`src/rtl/multicycle_controller.sv`:
```
// Control FSM for the multi-cycle RV32I core: sequences the shared datapath through
// fetch, decode, execute, memory and writeback, with a mem_req/mem_ready handshake.
module multicycle_controller #(
  parameter logic [3:0] RESET_STATE = 4'd0
) (
  input  logic        clk,
  input  logic        rst,
  input  logic [31:0] instr,
  input  logic        zero,
  input  logic        mem_ready,
  output logic        mem_req,
  output logic        mem_write,
  output logic        adr_src,
  output logic        ir_write,
  output logic        pc_write,
  output logic        reg_write,
  output logic [1:0]  alu_src_a,
  output logic [1:0]  alu_src_b,
  output logic [1:0]  imm_src,
  output logic [1:0]  result_src,
  output logic [2:0]  alu_cntrl,
  output logic        retire,
  output logic        trap,
  output logic [3:0]  state
);

  typedef enum logic [3:0] {
    S_FETCH   = 4'd0,
    S_DECODE  = 4'd1,
    S_MEMADR  = 4'd2,
    S_MEMRD   = 4'd3,
    S_MEMWB   = 4'd4,
    S_MEMWR   = 4'd5,
    S_EXEC_R  = 4'd6,
    S_EXEC_I  = 4'd7,
    S_ALUWB   = 4'd8,
    S_BEQ     = 4'd9,
    S_JAL     = 4'd10,
    S_JALR    = 4'd11,
    S_JALR_PC = 4'd12,
    S_TRAP    = 4'd13
  } state_e;

  localparam logic [6:0] OP_LOAD  = 7'b0000011;
  localparam logic [6:0] OP_STORE = 7'b0100011;
  localparam logic [6:0] OP_R     = 7'b0110011;
  localparam logic [6:0] OP_I     = 7'b0010011;
  localparam logic [6:0] OP_BEQ   = 7'b1100011;
  localparam logic [6:0] OP_JAL   = 7'b1101111;
  localparam logic [6:0] OP_JALR  = 7'b1100111;

  localparam logic [1:0] A_PC = 2'b00, A_OLDPC = 2'b01, A_RS1 = 2'b10;
  localparam logic [1:0] B_RS2 = 2'b00, B_IMM = 2'b01, B_FOUR = 2'b10;
  localparam logic [1:0] IMM_I = 2'b00, IMM_S = 2'b01, IMM_B = 2'b10;
  localparam logic [1:0] RES_ALUOUT = 2'b00, RES_DATA = 2'b01, RES_LIVE = 2'b10;
  localparam logic [2:0] ALU_ADD = 3'b000, ALU_SUB = 3'b001, ALU_AND = 3'b010;
  localparam logic [2:0] ALU_OR = 3'b011, ALU_SLT = 3'b101;

  state_e      state_q, state_d;
  logic        trap_q, trap_d;
  logic [2:0]  alu_dec;
  logic [6:0]  opcode;
  logic [2:0]  funct3;
  logic        unused_instr_bits;

  assign opcode            = instr[6:0];
  assign funct3            = instr[14:12];
  assign unused_instr_bits = ^{instr[31], instr[29:15], instr[11:7]};
  assign state             = state_q;
  assign trap              = trap_q;

  // funct7[5] only selects sub for register-register ops; addi with that bit set is still add
  always_comb begin
    alu_dec = ALU_ADD;
    case (funct3)
      3'b000:  if (opcode == OP_R && instr[30]) alu_dec = ALU_SUB;
      3'b010:  alu_dec = ALU_SLT;
      3'b110:  alu_dec = ALU_OR;
      3'b111:  alu_dec = ALU_AND;
      default: alu_dec = ALU_ADD;
    endcase
  end

  always_comb begin
    state_d    = state_q;
    mem_req    = 1'b0;
    mem_write  = 1'b0;
    adr_src    = 1'b0;
    ir_write   = 1'b0;
    pc_write   = 1'b0;
    reg_write  = 1'b0;
    alu_src_a  = A_PC;
    alu_src_b  = B_RS2;
    imm_src    = IMM_I;
    result_src = RES_ALUOUT;
    alu_cntrl  = ALU_ADD;
    retire     = 1'b0;
    case (state_q)
      S_FETCH: begin
        mem_req    = 1'b1;
        alu_src_b  = B_FOUR;
        result_src = RES_LIVE;
        ir_write   = mem_ready;
        pc_write   = mem_ready;
        if (mem_ready) state_d = S_DECODE;
      end
      // Speculatively form the branch target in alu_out while decoding
      S_DECODE: begin
        alu_src_a = A_OLDPC;
        alu_src_b = B_IMM;
        imm_src   = IMM_B;
        case (opcode)
          OP_LOAD, OP_STORE: state_d = S_MEMADR;
          OP_R:              state_d = S_EXEC_R;
          OP_I:              state_d = S_EXEC_I;
          OP_BEQ:            state_d = S_BEQ;
          OP_JAL:            state_d = S_JAL;
          OP_JALR:           state_d = S_JALR;
          default:           state_d = S_TRAP;
        endcase
      end
      S_MEMADR: begin
        alu_src_a = A_RS1;
        alu_src_b = B_IMM;
        imm_src   = (opcode == OP_STORE) ? IMM_S : IMM_I;
        state_d   = (opcode == OP_STORE) ? S_MEMWR : S_MEMRD;
      end
      S_MEMRD: begin
        mem_req = 1'b1;
        adr_src = 1'b1;
        if (mem_ready) state_d = S_MEMWB;
      end
      S_MEMWB: begin
        result_src = RES_DATA;
        reg_write  = 1'b1;
        retire     = 1'b1;
        state_d    = S_FETCH;
      end
      S_MEMWR: begin
        mem_req   = 1'b1;
        mem_write = 1'b1;
        adr_src   = 1'b1;
        retire    = mem_ready;
        if (mem_ready) state_d = S_FETCH;
      end
      S_EXEC_R: begin
        alu_src_a = A_RS1;
        alu_cntrl = alu_dec;
        state_d   = S_ALUWB;
      end
      S_EXEC_I: begin
        alu_src_a = A_RS1;
        alu_src_b = B_IMM;
        alu_cntrl = alu_dec;
        state_d   = S_ALUWB;
      end
      S_ALUWB: begin
        reg_write = 1'b1;
        retire    = 1'b1;
        state_d   = S_FETCH;
      end
      S_BEQ: begin
        alu_src_a = A_RS1;
        alu_cntrl = ALU_SUB;
        pc_write  = zero;
        retire    = 1'b1;
        state_d   = S_FETCH;
      end
      // Jumps load the PC here and reuse ALUWB to write the link address
      S_JAL, S_JALR_PC: begin
        alu_src_a = A_OLDPC;
        alu_src_b = B_FOUR;
        pc_write  = 1'b1;
        state_d   = S_ALUWB;
      end
      S_JALR: begin
        alu_src_a = A_RS1;
        alu_src_b = B_IMM;
        state_d   = S_JALR_PC;
      end
      S_TRAP:  state_d = S_TRAP;
      default: state_d = S_FETCH;
    endcase
    trap_d = trap_q | (state_d == S_TRAP);
  end

  always_ff @(posedge clk) begin
    if (rst) begin
      state_q <= state_e'(RESET_STATE);
      trap_q  <= 1'b0;
    end else begin
      state_q <= state_d;
      trap_q  <= trap_d;
    end
  end

endmodule

```
`config.mk`:
```
export PLATFORM = asap7
export DESIGN_NAME = multicycle_controller
export DESIGN_NICKNAME = d
export VERILOG_FILES = /design/src/rtl/multicycle_controller.sv
export SDC_FILE = /design/constraint.sdc
export NUM_CORES = 1
export LEC_CHECK = 0
export BUFFER_PORTS_ARGS = -buffer_cell BUFx2_ASAP7_75t_R
export CAP_MARGIN = 10
export CORE_UTILIZATION = 45
export CORNER = BC
export DETAILED_ROUTE_END_ITERATION = 16
export PLACE_DENSITY_LB_ADDON = 0.15
export SLEW_MARGIN = 20
export SYNTH_ARGS = -nofsm -noshare
export SYNTH_HDL_FRONTEND = slang
export SYNTH_SLANG_ARGS = --single-unit
export TNS_END_PERCENT = 10
```
`constraint.sdc`:
```
# times in ps, capacitances in fF
create_clock -name clk -period 310 [get_ports clk]
set_input_delay 15.5 -clock clk [delete_from_list [all_inputs] [get_ports clk]]
set_output_delay 15.5 -clock clk [all_outputs]
set_load 2 [all_outputs]
```
Word level (Yosys, flattened, before mapping)

Cells that the tools add are included.

Register bits: 5
Bits of input ports: 36
Output and inout port bits: 23
Logic and storage cells: 63

Eq/ne operators: 24
Muxes and demuxes: 21
Bitwise operators: 1
Reduce and logical (&&, ||, !) cells: 15

Operators with widths:

| cell                 | count |
|---|---|
| $pmux W4 S8          | 1 |
| $eq A4 B4 Y1 const B | 7 |
| $pmux W4 S6          | 1 |
| $eq A7 B7 Y1 const B | 3 |
| $eq A4 B3 Y1 const B | 4 |
| $pmux W2 S2          | 4 |
| $eq A7 B6 Y1 const B | 2 |
| $mux W4              | 3 |
| $pmux W3 S4          | 1 |
| $reduce_or A3 Y1     | 4 |
| $reduce_or A2 Y1     | 5 |
| $eq A4 B2 Y1 const B | 2 |
| $reduce_or A4 Y1     | 2 |
| $eq A7 B2 Y1 const B | 1 |
| $eq A7 B5 Y1 const B | 1 |
| $mux W1              | 7 |
| $eq A3 B3 Y1 const B | 2 |
| $pmux W3 S2          | 1 |
| $reduce_or A5 Y1     | 1 |
| $eq A4 B1 Y1 const B | 1 |
| $logic_not A4 Y1     | 1 |
| $eq A3 B2 Y1 const B | 1 |
| $logic_not A3 Y1     | 1 |
| $mux W3              | 1 |
| other kinds (4)      | 4 |

Depth between registers and ports, before layout

Gate-level depths: netlist of the first run.

Word-level depth: 6
Mapped depth: 7
Gate-level depth less buffers: 6

Worst setup path before layout of the first run

No wires, ideal clock.

Path type: register to register
From: register state_q[3] (netlist: state[3])
To: register trap_q (netlist: trap)
Setup time: 15.3 ps
Data arrival time: 154.5 ps
Data required time: 294.7 ps
Setup slack: 140.2 ps
Cell stages (with the launch flop): 6
Path buffers: 0
Clock period less this slack: 169.8 ps
Path through: DFFHQNx1 > INVx1 > OR5x1 > OA21x2 > OAI21x1 > AO32x2

Longest elaborated chain between the ends: 5
Elaborated cells between the ends (all ways): 18
Classes of those cells: 11 x eq/ne; 4 x mux; 1 x bitwise; 2 x reduce/logical

RTL lines:

| item                                                | RTL line | source |
|---|---|---|
| start, declared                                     | 59       | `state_e state_q, state_d;` |
| start signal, assigned                              | 189      | `state_q <= state_e'(RESET_STATE);` |
| start signal, assigned                              | 192      | `state_q <= state_d;` |
| $eq A4 B4 Y1 / $eq A4 B3 Y1 (equally long branches) | 98       | `case (state_q)` |
| $reduce_or A4 Y1 (no line)                          | --       |  |
| $pmux W4 S8 *                                       | 98       |  |
| $eq A4 B4 Y1 *                                      | 184      | `trap_d = trap_q \| (state_d == S_TRAP);` |
| $or A1 B1 Y1 *                                      | 184      |  |
| end signal, assigned                                | 193      | `trap_q <= trap_d;` |
| end, declared                                       | 60       | `logic trap_q, trap_d;` |

Mark *: on every way between the ends. The rest lies on a longest branch, timed or not.
A chain may end at the register's enable or synchronous reset.

Final worst setup path of the first run

From: register state_q[3] (netlist: state[3])
To: output port imm_src[0]

Longest elaborated chain between the ends: 2
Elaborated cells between the ends (all ways): 3
Classes of those cells: 2 x eq/ne; 1 x mux

RTL lines:

| item                                                | RTL line | source |
|---|---|---|
| $eq A4 B2 Y1 / $eq A4 B1 Y1 (equally long branches) | 98       |  |
| $pmux W2 S2 *                                       | 98       |  |
| end, declared                                       | 19       | `output logic [1:0] imm_src,` |

Marks and branches as above.

==> PnR_summary.wiki, run 1 <==
{| class="wikitable"
! Metric !! Value
|-
| Fraction of the cycle the final worst path needs || 0.730
|-
| Routed vias/inst || ~5.9
|-
| Outcome || finished clean
|-
| Most Frequent Cell on Critical Path || INVx1
|-
| Remaining antenna violation count || 0
|-
| Final core utilization || 0.631
|-
| Slew at the pin with the worst max-slew slack || roughly 100 ps
|-
| Maximum frequency from static timing analysis || 4420 MHz
|-
| Path type of the worst min-delay path || primary input to flop
|-
| Vias in the first global route || roughly 1000
|-
| CTS Hold Bufs || 1
|-
| Setup repair after global routing missed its margin || false
|-
| Wire length on M3 || a little over 100 um
|-
| Number of failing setup endpoints in the final timing report || 0
|-
| Pwr/cell area || slightly below 10000 nW/um^2
|-
| Postcts setup bufs || 0
|-
| Layout area overhead || 34.7%
|-
| Final Max Tran Viols || 0
|-
| Mean instance size in the synthesized netlist || approximately 0.11 sq um
|-
| TritonCTS clock tree || done
|-
| Global routing usage summed across all routing layers || 0.0649
|-
| Clk buf depth || 2
|-
| Insertion delay of the later-clocked pin in the worst-skew pair || ~26 ps
|-
| Total design power || 0.000131 W
|-
| Wire length of the first global-routing pass || ~380 um
|-
| Worst Path Required || about 300 ps
|-
| Aggregate negative setup slack || 0 ps
|-
| Pin count of the biggest net entering global routing || 18
|-
| CP top delay family || flip-flops
|-
| Largest clock skew in the final design || 0.873 ps
|-
| Commonest cells after routing, fill and taps aside || 42 x BUFx2, 12 x INVx1, 12 x AO21x1
|-
| Fraction of final layout cells with drive strength greater than 1 || 0.511
|-
| Post-synthesis instance total || 95
|-
| Post_cts resized || 0
|-
| Final hold violation count || 0
|-
| Cell-by-cell trace of the critical path || INVx1 > OR5x1 > OR2x2 > INVx1 > BUFx2
|-
| Minimum period implied by the final worst setup slack || 226 ps
|-
| Part of the Yosys area used for sequential elements || 0.146
|-
| Endpoint type of the worst setup path || primary output
|-
| Crit-path max cell delay || between 70 and 80 ps
|-
| Net count of the mapped netlist || 131
|-
| Clock sink count || 5
|-
| Warnings, synthesis || 1
|-
| Aggregate routed wire length || around 220 um
|-
| Count of buffering cells on the critical path with inverters included || 3
|-
| Chip Width || ~6.7 um
|-
| Placeable core region || around 21 sq um
|-
| Initial cell density of the core || 0.469
|-
| Standby leakage power || 8.48 nW
|-
| Pre-Repair DR Iteration Count || 2
|-
| Number of port buffers || 37
|-
| Proportion of synthesized flip-flops having asynchronous set or reset || 0
|-
| Post-detailed-route wirelength per cell || about 1.4 um
|-
| Die Y || 6.71 um
|-
| Detailed-route via count || between 900 and 1000
|-
| Placed wire-length estimate || ~180 um
|-
| Peak fanout along the critical path || 14
|-
| Cell area after technology mapping || around 10 sq um
|-
| Placed inst area || 13.1 sq um
|-
| Leading cell type in the layout, fill and taps excluded || BUFx2
|-
| Worst IR drop on VDD || between 0.003 and 0.004 V
|-
| Critical-path top delay cell || DFFHQNx1
|-
| Wire length on M2 || roughly 80 um
|-
| Library cells used by synthesis || 32
|-
| Class of the most critical setup path || flop to primary output
|-
| I/O pin total || 59
|-
| Total gr overflow || 0
|-
| Count of maximum capacitance violations || 0
|-
| Number of violations reported at the end of detailed-routing iteration 0 || 11
|-
| M4 Routed Length || 24 um
|-
| Placement Rows || 17
|-
| Cell at the root of the clock tree || BUFx2
|-
| TritonCTS buffer count || 3
|-
| Antenna diodes || 0
|-
| Die ar. || around 45 sq um
|-
| Register bit count reported by yosys || 5
|-
| Most used flip-flop cell after synthesis || DFFHQNx1
|-
| Clock-pin transition on the worst setup and hold timing paths || slightly below 9 ps
|-
| Net count reported at finish || approximately 170
|-
| Arrival time at the worst endpoint || between 200 and 250 ps
|-
| Total DRC errors in the routed layout || 0
|-
| Max-slew headroom at the worst pin || 0.678
|-
| Startpoint class of the critical path || flop
|-
| Final estimated routing congestion in global placement || a little under 0.5
|-
| Post-route worst hold slack || just under 7 ps
|-
| Level count of the clock H-tree || 1
|-
| Total non-filler cell area in the finished layout || ~13 sq um
|}
[Yosys cell counts (2+ instances only)]
master	count	area share
INVx1	12	0.053
BUFx2	4	0.029
AND4x1	3	0.031
AO32x1	4	0.047
AO221x1	2	0.029
AND3x1	8	0.070
AO21x1	12	0.11
NOR2x1	6	0.053
AOI21x1	2	0.023
BUFx6f	2	0.029
AND2x2	8	0.070
DFFHQNx1	5	0.15
INVx2	2	0.012
XNOR2x2	2	0.032
NAND2x1	3	0.026
OA21x2	4	0.041
[per-stage QoR]
| stage | worst slack (ps) | cells |
|---|---|---|
| final | 83.8 | 165 |
| after global routing | 76.2 | 165 |
| after CTS | 85.8 | 165 |
| after detailed placement | 105 | 160 |
| after global placement | 105 | 160 |
| after floorplan | 140 | 95 |
[worst paths after layout]
path	from	end	slack [ps]	depth (start not counted)
worst max-delay path	state[3]	imm_src[0]	84	5
worst min-delay path	rst	state[1]	7	3
worst max register to register	state[3]	trap	106	5
worst min register to register	trap	trap	47	2
[registers in the layout (all words and copies together), names as in the netlist]
register	count
state	4
trap	1
[worst min-delay path: cells and delay by family]
kind,cells,cell delay [ps]
AO/OA/AOI/OAI,1,5
buffers and inverters,2,22
[kinds of logic (layout without fill, tap and decap cells)]
kind of cell           after synthesis  after routing  share of synthesized area
flip-flops                           5              5                      0.146
buffers and inverters               21             57                      0.131
XOR/XNOR                             3              3                     0.0482
AND/OR/NAND/NOR                     37             37                      0.356
AO/OA/AOI/OAI                       29             29                      0.318
[area by class of cell]
| cell class | count | area [sq um] |
|---|---|---|
| flip-flops and latches | 5 | 1.46 |
| multi-input cells | 69 | 7.22 |
| repair buffers | 38 | 2.77 |
| clock buffers | 4 | 0.292 |
| well taps | 34 | 0.991 |
| inverters | 15 | 0.729 |
| fillers | 156 | 7.86 |
[metal layers]
metal | vias up | GRT usage | part of all wire
M1 | 406 | - | -
M2 | 483 | 0.124 | 0.37
M3 | 60 | 0.131 | 0.45
M4 | 20 | 0.0262 | 0.11
M5 | 0 | 0.0378 | 0.071
M6 | 0 | 0 | 0
M7 | - | 0 | 0
[power by group]
| group | switching, W | internal, W | leakage, nW |
|---|---|---|---|
| Combinational | 0.0000325 | 0.0000361 | 7.49 |
| Sequential | 0.00000788 | 0.0000279 | 0.817 |
| Clock | 0.00000982 | 0.0000169 | 0.174 |
Power figures use the tool's default switching activity.
==> run 2, diff against run 1 <==
--- a/config.mk
+++ b/config.mk
@@ -7,7 +7,7 @@
 export LEC_CHECK = 0
 export BUFFER_PORTS_ARGS = -buffer_cell BUFx2_ASAP7_75t_R
 export CAP_MARGIN = 10
-export CORE_UTILIZATION = 45
+export CORE_UTILIZATION = 38
 export CORNER = BC
 export DETAILED_ROUTE_END_ITERATION = 16
 export PLACE_DENSITY_LB_ADDON = 0.15
==> constraint.sdc (replaced) <==
# times in ps, capacitances in fF
create_clock -name clk -period 185 [get_ports clk]
set_input_delay 9.25 -clock clk [delete_from_list [all_inputs] [get_ports clk]]
set_output_delay 9.25 -clock clk [all_outputs]
set_load 2 [all_outputs]
==> run 2 against run 1 <==
Register-to-register slack got worse by 97 ps. Largest power group unchanged. First-iteration DRC count rose by 120%. Sequential share of layout area fell by 0.74 points.
==> PnR_summary.wiki, run 2 (synthesis gave the netlist of run 1 again) <==
{| class="wikitable"
! Metric !! Value
|-
| Fraction of the cycle the final worst path needs || 0.990
|-
| Cell at the root of the clock tree || BUFx2
|-
| Chip Width || 7.13 um (+6.2%)
|-
| Remaining antenna violation count || 0 (unchanged)
|-
| Final Max Tran Viols || 0 (unchanged)
|-
| Total design power || 0.000242 W (+84%)
|-
| I/O pin total || 59 (unchanged)
|-
| Peak fanout along the critical path || 6 (-8)
|-
| Initial cell density of the core || 0.405 (-0.0637)
|-
| TritonCTS buffer count || 3 (unchanged)
|-
| Worst IR drop on VDD || 0.00450 V (+46%)
|-
| Endpoint type of the worst setup path || primary output
|-
| Post-detailed-route wirelength per cell || 1.32 um (-2.5%)
|-
| Antenna diodes || 0 (unchanged)
|-
| Reg2reg setup slack || 8 ps (-97 ps)
|-
| Critical-path top delay cell || DFFHQNx2
|-
| Fraction of final layout cells with drive strength greater than 1 || 0.601 (+0.0899)
|-
| Cell-by-cell trace of the critical path || BUFx6f > XOR2x2 > AND3x1 > AO221x1 > BUFx3
|-
| Standby leakage power || 10.8 nW (+27%)
|-
| Placed inst area || 14.0 sq um (+6.7%)
|-
| Total gr overflow || 0 (unchanged)
|-
| Slew at the pin with the worst max-slew slack || 32.9 ps (-70.2 ps)
|-
| Detailed-route via count || 1012 (+4.4%)
|-
| Total non-filler cell area in the finished layout || 15.0 sq um (+12%)
|-
| Max-slew headroom at the worst pin || 0.897 (+0.219)
|-
| Largest clock skew in the final design || 0.980 ps (+0.107 ps)
|-
| Die ar. || 50.8 sq um (+13%)
|-
| Number of violations reported at the end of detailed-routing iteration 0 || 24 (+13)
|-
| Class of the most critical setup path || flop to primary output
|-
| Placement Rows || 18 (+1)
|-
| Leading cell type in the layout, fill and taps excluded || BUFx2
|-
| Setup repair after global routing missed its margin || true
|-
| Final estimated routing congestion in global placement || 0.472 (-3.6%)
|-
| Number of failing setup endpoints in the final timing report || 0 (unchanged)
|-
| Aggregate routed wire length || 237 um (+5.8%)
|-
| Aggregate negative setup slack || 0 ps (unchanged)
|-
| Vias in the first global route || 1013 (+1.9%)
|-
| Net count reported at finish || 180 (+7.1%)
|-
| Outcome || finished clean
|-
| Number of port buffers || 37 (unchanged)
|-
| Layout area overhead || 50.4%
|-
| Crit-path max cell delay || 53 ps (-18 ps)
|-
| Placeable core region || 24.7 sq um (+16%)
|-
| Number of cells on the worst hold path || 3 (unchanged)
|-
| Count of maximum capacitance violations || 0 (unchanged)
|-
| Insertion delay of the later-clocked pin in the worst-skew pair || 26 ps (about the same)
|-
| M4 Routed Length || 16 um (-33%)
|-
| Path type of the worst min-delay path || primary input to flop
|-
| Arrival time at the worst endpoint || 174 ps (-37 ps)
|-
| Routed vias/inst || 5.65 (-3.7%)
|-
| Worst Path Required || 176 ps (-119 ps)
|-
| Clock-pin transition on the worst setup and hold timing paths || 9 ps (about the same)
|-
| Wire length of the first global-routing pass || 400 um (+5.3%)
|-
| Die Y || 7.13 um (+6.2%)
|-
| Worst slack at placement || 6.00 ps (-99.3 ps)
|-
| Placed wire-length estimate || 202 um (+9.5%)
|-
| Maximum frequency from static timing analysis || about 5500 MHz
|-
| Number of flip-flops in the largest register || 4 (unchanged)
|-
| Global routing usage summed across all routing layers || 0.0591 (-0.00578)
|-
| Wire length on M2 || 90 um (+9.8%)
|-
| Pre-Repair DR Iteration Count || 2 (unchanged)
|-
| Clock sink count || 5 (unchanged)
|-
| Commonest cells after routing, fill and taps aside || 41 x BUFx2, 12 x AO21x1, 10 x INVx1
|-
| Minimum period implied by the final worst setup slack || roughly 180 ps
|-
| Final hold violation count || 0 (unchanged)
|-
| Pwr/cell area || 16100 nW/um^2 (+65%)
|-
| Startpoint class of the critical path || flop
|-
| TritonCTS clock tree || done
|-
| Final setup margin || 1.80 ps (-82.0 ps)
|-
| Clk buf depth || 2 (unchanged)
|-
| Level count of the clock H-tree || 1 (unchanged)
|-
| Wire length on M3 || 118 um (+17%)
|-
| Total DRC errors in the routed layout || 0 (unchanged)
|-
| R2R cell count || 7 (+2)
|-
| Pin count of the biggest net entering global routing || 14 (-4)
|}
[run 2: cell count changes in the layout (fill, tap and decap cells not counted), sizes merged]
cell,delta
BUF,+12
[run 2: routing by layer]
| layer | up-vias | part of all wire | GRT usage |
|---|---|---|---|
| M6 | 0 | 0 | 0 |
| M2 | 517 | 0.38 | 0.122 |
| M4 | 18 | 0.068 | 0.0209 |
| M1 | 430 | - | - |
| M7 | - | 0 | 0 |
| M5 | 0 | 0.051 | 0.0171 |
| M3 | 47 | 0.50 | 0.125 |
[run 2: per-stage QoR]
stage	util	cells	hold slack [ps]
finish	0.609	179	2.74
global route	0.609	179	3.10
CTS	0.593	177	2.89
detailed placement	0.566	170	17.8
global placement	0.566	170	17.6
floorplan	-	95	3.98
[run 2: final cells by class]
cell class | instances | area, sq um
Inverter | 15 | 0.758
Tap cell | 36 | 1.05
Sequential cell | 5 | 1.52
Multi-Input combinational cell | 69 | 7.28
Fill cell | 162 | 9.65
Clock buffer | 4 | 0.292
Timing Repair Buffer | 50 | 4.13
[run 2: critical path: cells and delay by family (launching register included)]
kind,cells,cell delay [ps]
buf+inv,2,34
simple gates,1,19
compound gates,1,16
flops,1,53
xor+xnor,1,24
[run 2: final timing paths]
| path | from | to |
|---|---|---|
| hold / removal | rst | state[1] |
| setup / recovery | state[2] | retire |
| hold reg to reg | trap | trap |
| setup reg to reg | state[1] | trap |
[run 2: power breakdown]
group	switching (W)	internal (W)	leakage (nW)
logic	0.0000679	0.0000764	9.61
clock network	0.0000162	0.0000283	0.174
registers	0.00000518	0.0000476	0.989
[run 2: repair_timing]
| item | 4_1_cts | 5_1_grt |
|---|---|---|
| endpoints found under the hold margin | 1 | 0 |
| pin swaps | 0 | 1 |
| endpoints found under the setup margin | 6 | 5 |
| setup buffers | 2 | 2 |
| resized for setup | 6 | 8 |
| hold buffers | 1 | 0 |
==> run 3, diff against run 2 <==
==> constraint.sdc (replaced) <==
# times in ps, capacitances in fF
create_clock -name clk -period 185 [get_ports clk]
set_input_delay 18.5 -clock clk [delete_from_list [all_inputs] [get_ports clk]]
set_output_delay 18.5 -clock clk [all_outputs]
set_load 2 [all_outputs]
==> run 3 against run 2 <==
The flow now finishes with violations (negative setup slack). Utilization increased by 1.0 points. Count of clock-buffer cells in the layout unchanged. Cell count increased by 2.2%. Sequential cell count unchanged. Die area unchanged. Hold slack improved by 9.1 ps. First-iteration DRC count decreased by 17%. Wire length increased by 2.5%. Global-route usage decreased by 0.13 points. Critical path type unchanged. Critical endpoint is now alu_src_b[0]. Largest cell class unchanged.
==> PnR_summary.wiki, run 3 (synthesis gave the netlist of run 1 again) <==
{| class="wikitable"
! Metric !! Value
|-
| Number of violations reported at the end of detailed-routing iteration 0 || 20 (-17%)
|-
| Insertion delay of the later-clocked pin in the worst-skew pair || 26 ps (about the same)
|-
| Global routing usage summed across all routing layers || 0.0578 (-0.00130)
|-
| Vias in the first global route || 997 (-1.6%)
|-
| TritonCTS clock tree || done
|-
| Antenna diodes || 0 (unchanged)
|-
| Outcome || complete, but fails checks
|-
| Chip Width || 7.13 um (unchanged)
|-
| Final setup margin || -3.62 ps (-5.41 ps)
|-
| Net count reported at finish || 184 (+2.2%)
|-
| Slew at the pin with the worst max-slew slack || 32.1 ps (-0.800 ps)
|-
| Total DRC errors in the routed layout || 0 (unchanged)
|-
| TritonCTS buffer count || 3 (unchanged)
|-
| Minimum period implied by the final worst setup slack || 189 ps (+5.41 ps)
|-
| Cell at the root of the clock tree || BUFx2
|-
| Routed vias/inst || 5.61 (-0.74%)
|-
| Count of maximum capacitance violations || 0 (unchanged)
|-
| Standby leakage power || 11.0 nW (+1.8%)
|-
| Max-slew headroom at the worst pin || 0.900 (+0.00250)
|-
| Fraction of final layout cells with drive strength greater than 1 || 0.599 (-0.00276)
|-
| Placed wire-length estimate || 201 um (-0.79%)
|-
| Clock-pin transition on the worst setup and hold timing paths || 9 ps (about the same)
|-
| Total non-filler cell area in the finished layout || 15.3 sq um (+1.7%)
|-
| Clock sink count || 5 (unchanged)
|-
| Leading cell type in the layout, fill and taps excluded || BUFx2
|-
| Wire length on M2 || 89 um (-1.1%)
|-
| Pin count of the biggest net entering global routing || 15 (+1)
|-
| Initial cell density of the core || 0.405 (unchanged)
|-
| Aggregate routed wire length || 243 um (+2.5%)
|-
| Peak fanout along the critical path || 6 (unchanged)
|-
| Total gr overflow || 0 (unchanged)
|-
| Level count of the clock H-tree || 1 (unchanged)
|-
| Clk buf depth || 2 (unchanged)
|-
| Arrival time at the worst endpoint || 170 ps (-4 ps)
|-
| Final estimated routing congestion in global placement || 0.471 (about the same)
|-
| Class of the most critical setup path || flop to primary output
|-
| Aggregate negative setup slack || -12.6 ps (-12.6 ps)
|-
| Path type of the worst min-delay path || primary input to flop
|-
| Remaining antenna violation count || 0 (unchanged)
|-
| Worst Path Required || 167 ps (-9 ps)
|-
| M4 Routed Length || 21 um (+31%)
|-
| Post-detailed-route wirelength per cell || 1.33 um (+0.29%)
|-
| Layout area overhead || 52.9%
|-
| Placed inst area || 14.0 sq um (unchanged)
|-
| Wire length of the first global-routing pass || 391 um (-2.3%)
|-
| Worst IR drop on VDD || 0.00404 V (-10%)
|-
| Reg2reg setup slack || 8 ps (about the same)
|-
| Die ar. || 50.8 sq um (unchanged)
|-
| Number of port buffers || 37 (unchanged)
|-
| Global routing usage on M3 || 0.127 (+0.00252)
|-
| Final hold violation count || 0 (unchanged)
|-
| Detailed-route via count || 1027 (+1.5%)
|-
| Endpoint type of the worst setup path || primary output
|-
| Pwr/cell area || 16300 nW/um^2 (+1.0%)
|-
| Number of failing setup endpoints in the final timing report || 5 (+5)
|-
| Wire length on M3 || 121 um (+2.5%)
|-
| Die Y || 7.13 um (unchanged)
|-
| Grt M4 use || 0.0242 (+0.00334)
|-
| Fraction of the cycle the final worst path needs || 1.02 (+0.0293)
|-
| Largest clock skew in the final design || 0.890 ps (-0.0904 ps)
|-
| Placement Rows || 18 (unchanged)
|-
| Global Route M2 Usage || 0.112 (-0.0103)
|-
| Commonest cells after routing, fill and taps aside || 38 x BUFx2, 17 x BUFx3, 12 x AO21x1
|-
| Pre-Repair DR Iteration Count || 2 (unchanged)
|-
| Final core utilization || 0.619 (+0.0100)
|-
| Placeable core region || 24.7 sq um (unchanged)
|-
| Final Max Tran Viols || 0 (unchanged)
|-
| Most Used Layer, Global Route || M3
|-
| Number of flip-flops in the largest register || 4 (unchanged)
|-
| Violations in the final reports || negative setup slack
|-
| Maximum frequency from static timing analysis || 5300 MHz (-2.9%)
|-
| Setup repair after global routing missed its margin || true
|-
| I/O pin total || 59 (unchanged)
|-
| Startpoint class of the critical path || flop
|}
-- run 3: cell types whose count changed in the layout (fill, tap and decap cells not counted) --
cell / delta
DFFHQNx1: +2
BUFx6f: -1
BUFx3: +10
BUFx2: -3
BUFx4f: -2
DFFHQNx2: -2
-- run 3: path summary, 6_finish.rpt --
kind / to / depth (start not counted) / startpoint
min reg2reg: trap / 2 / trap
min: state[1] / 3 / rst
max: alu_src_b[0] / 7 / state[2]
max reg2reg: trap / 7 / state[3]
-- run 3: timing repair --
| item | 4_1_cts | 5_1_grt |
|---|---|---|
| setup endpoints to repair | 7 | 10 |
| resized for setup | 6 | 5 |
| hold buffers | 0 | 1 |
| endpoints found under the hold margin | 0 | 1 |
| pin swaps | 2 | 4 |
| setup buffers | 4 | 4 |
-- run 3: report_power, final --
part	switching, W	leakage (nW)	internal (W)
logic	0.0000708	9.89	0.0000819
registers	0.00000359	0.906	0.0000469
clock network	0.0000165	0.174	0.0000283
-- run 3: per-layer routing --
layer | up-vias | part of all wire
M5 | 0 | 0.041
M4 | 20 | 0.086
M6 | 0 | 0
M7 | - | 0
M3 | 67 | 0.50
M2 | 502 | 0.37
M1 | 438 | -
-- run 3: stage by stage --
step | setup WS, ps | std cells | power [W] | hold WS (ps)
after floorplan | 15.2 | 95 | 0.000141 | 13.2
after global placement | 5.85 | 170 | 0.000186 | 26.9
after detailed placement | 6.22 | 170 | 0.000187 | 26.8
after CTS | -6.29 | 178 | 0.000238 | 0.542
after global routing | -8.05 | 183 | 0.000256 | 11.4
final | -3.62 | 183 | 0.000248 | 11.9
-- run 3: area by class of cell --
| class | count | area [sq um] |
|---|---|---|
| fill | 156 | 9.40 |
| multi-input combinational | 69 | 7.28 |
| timing repair buffer | 54 | 4.40 |
| sequential | 5 | 1.49 |
| tap | 36 | 1.05 |
| inverter | 15 | 0.758 |
| clock buffer | 4 | 0.292 |
-- run 3: worst max-delay path, stage by stage, from the launching register on --
cell      delay, ps
DFFHQNx2         52
INVx2            11
BUFx6f           15
NAND2x2           6
AND3x1           12
AO21x1           15
AO22x1           18
BUFx3            14
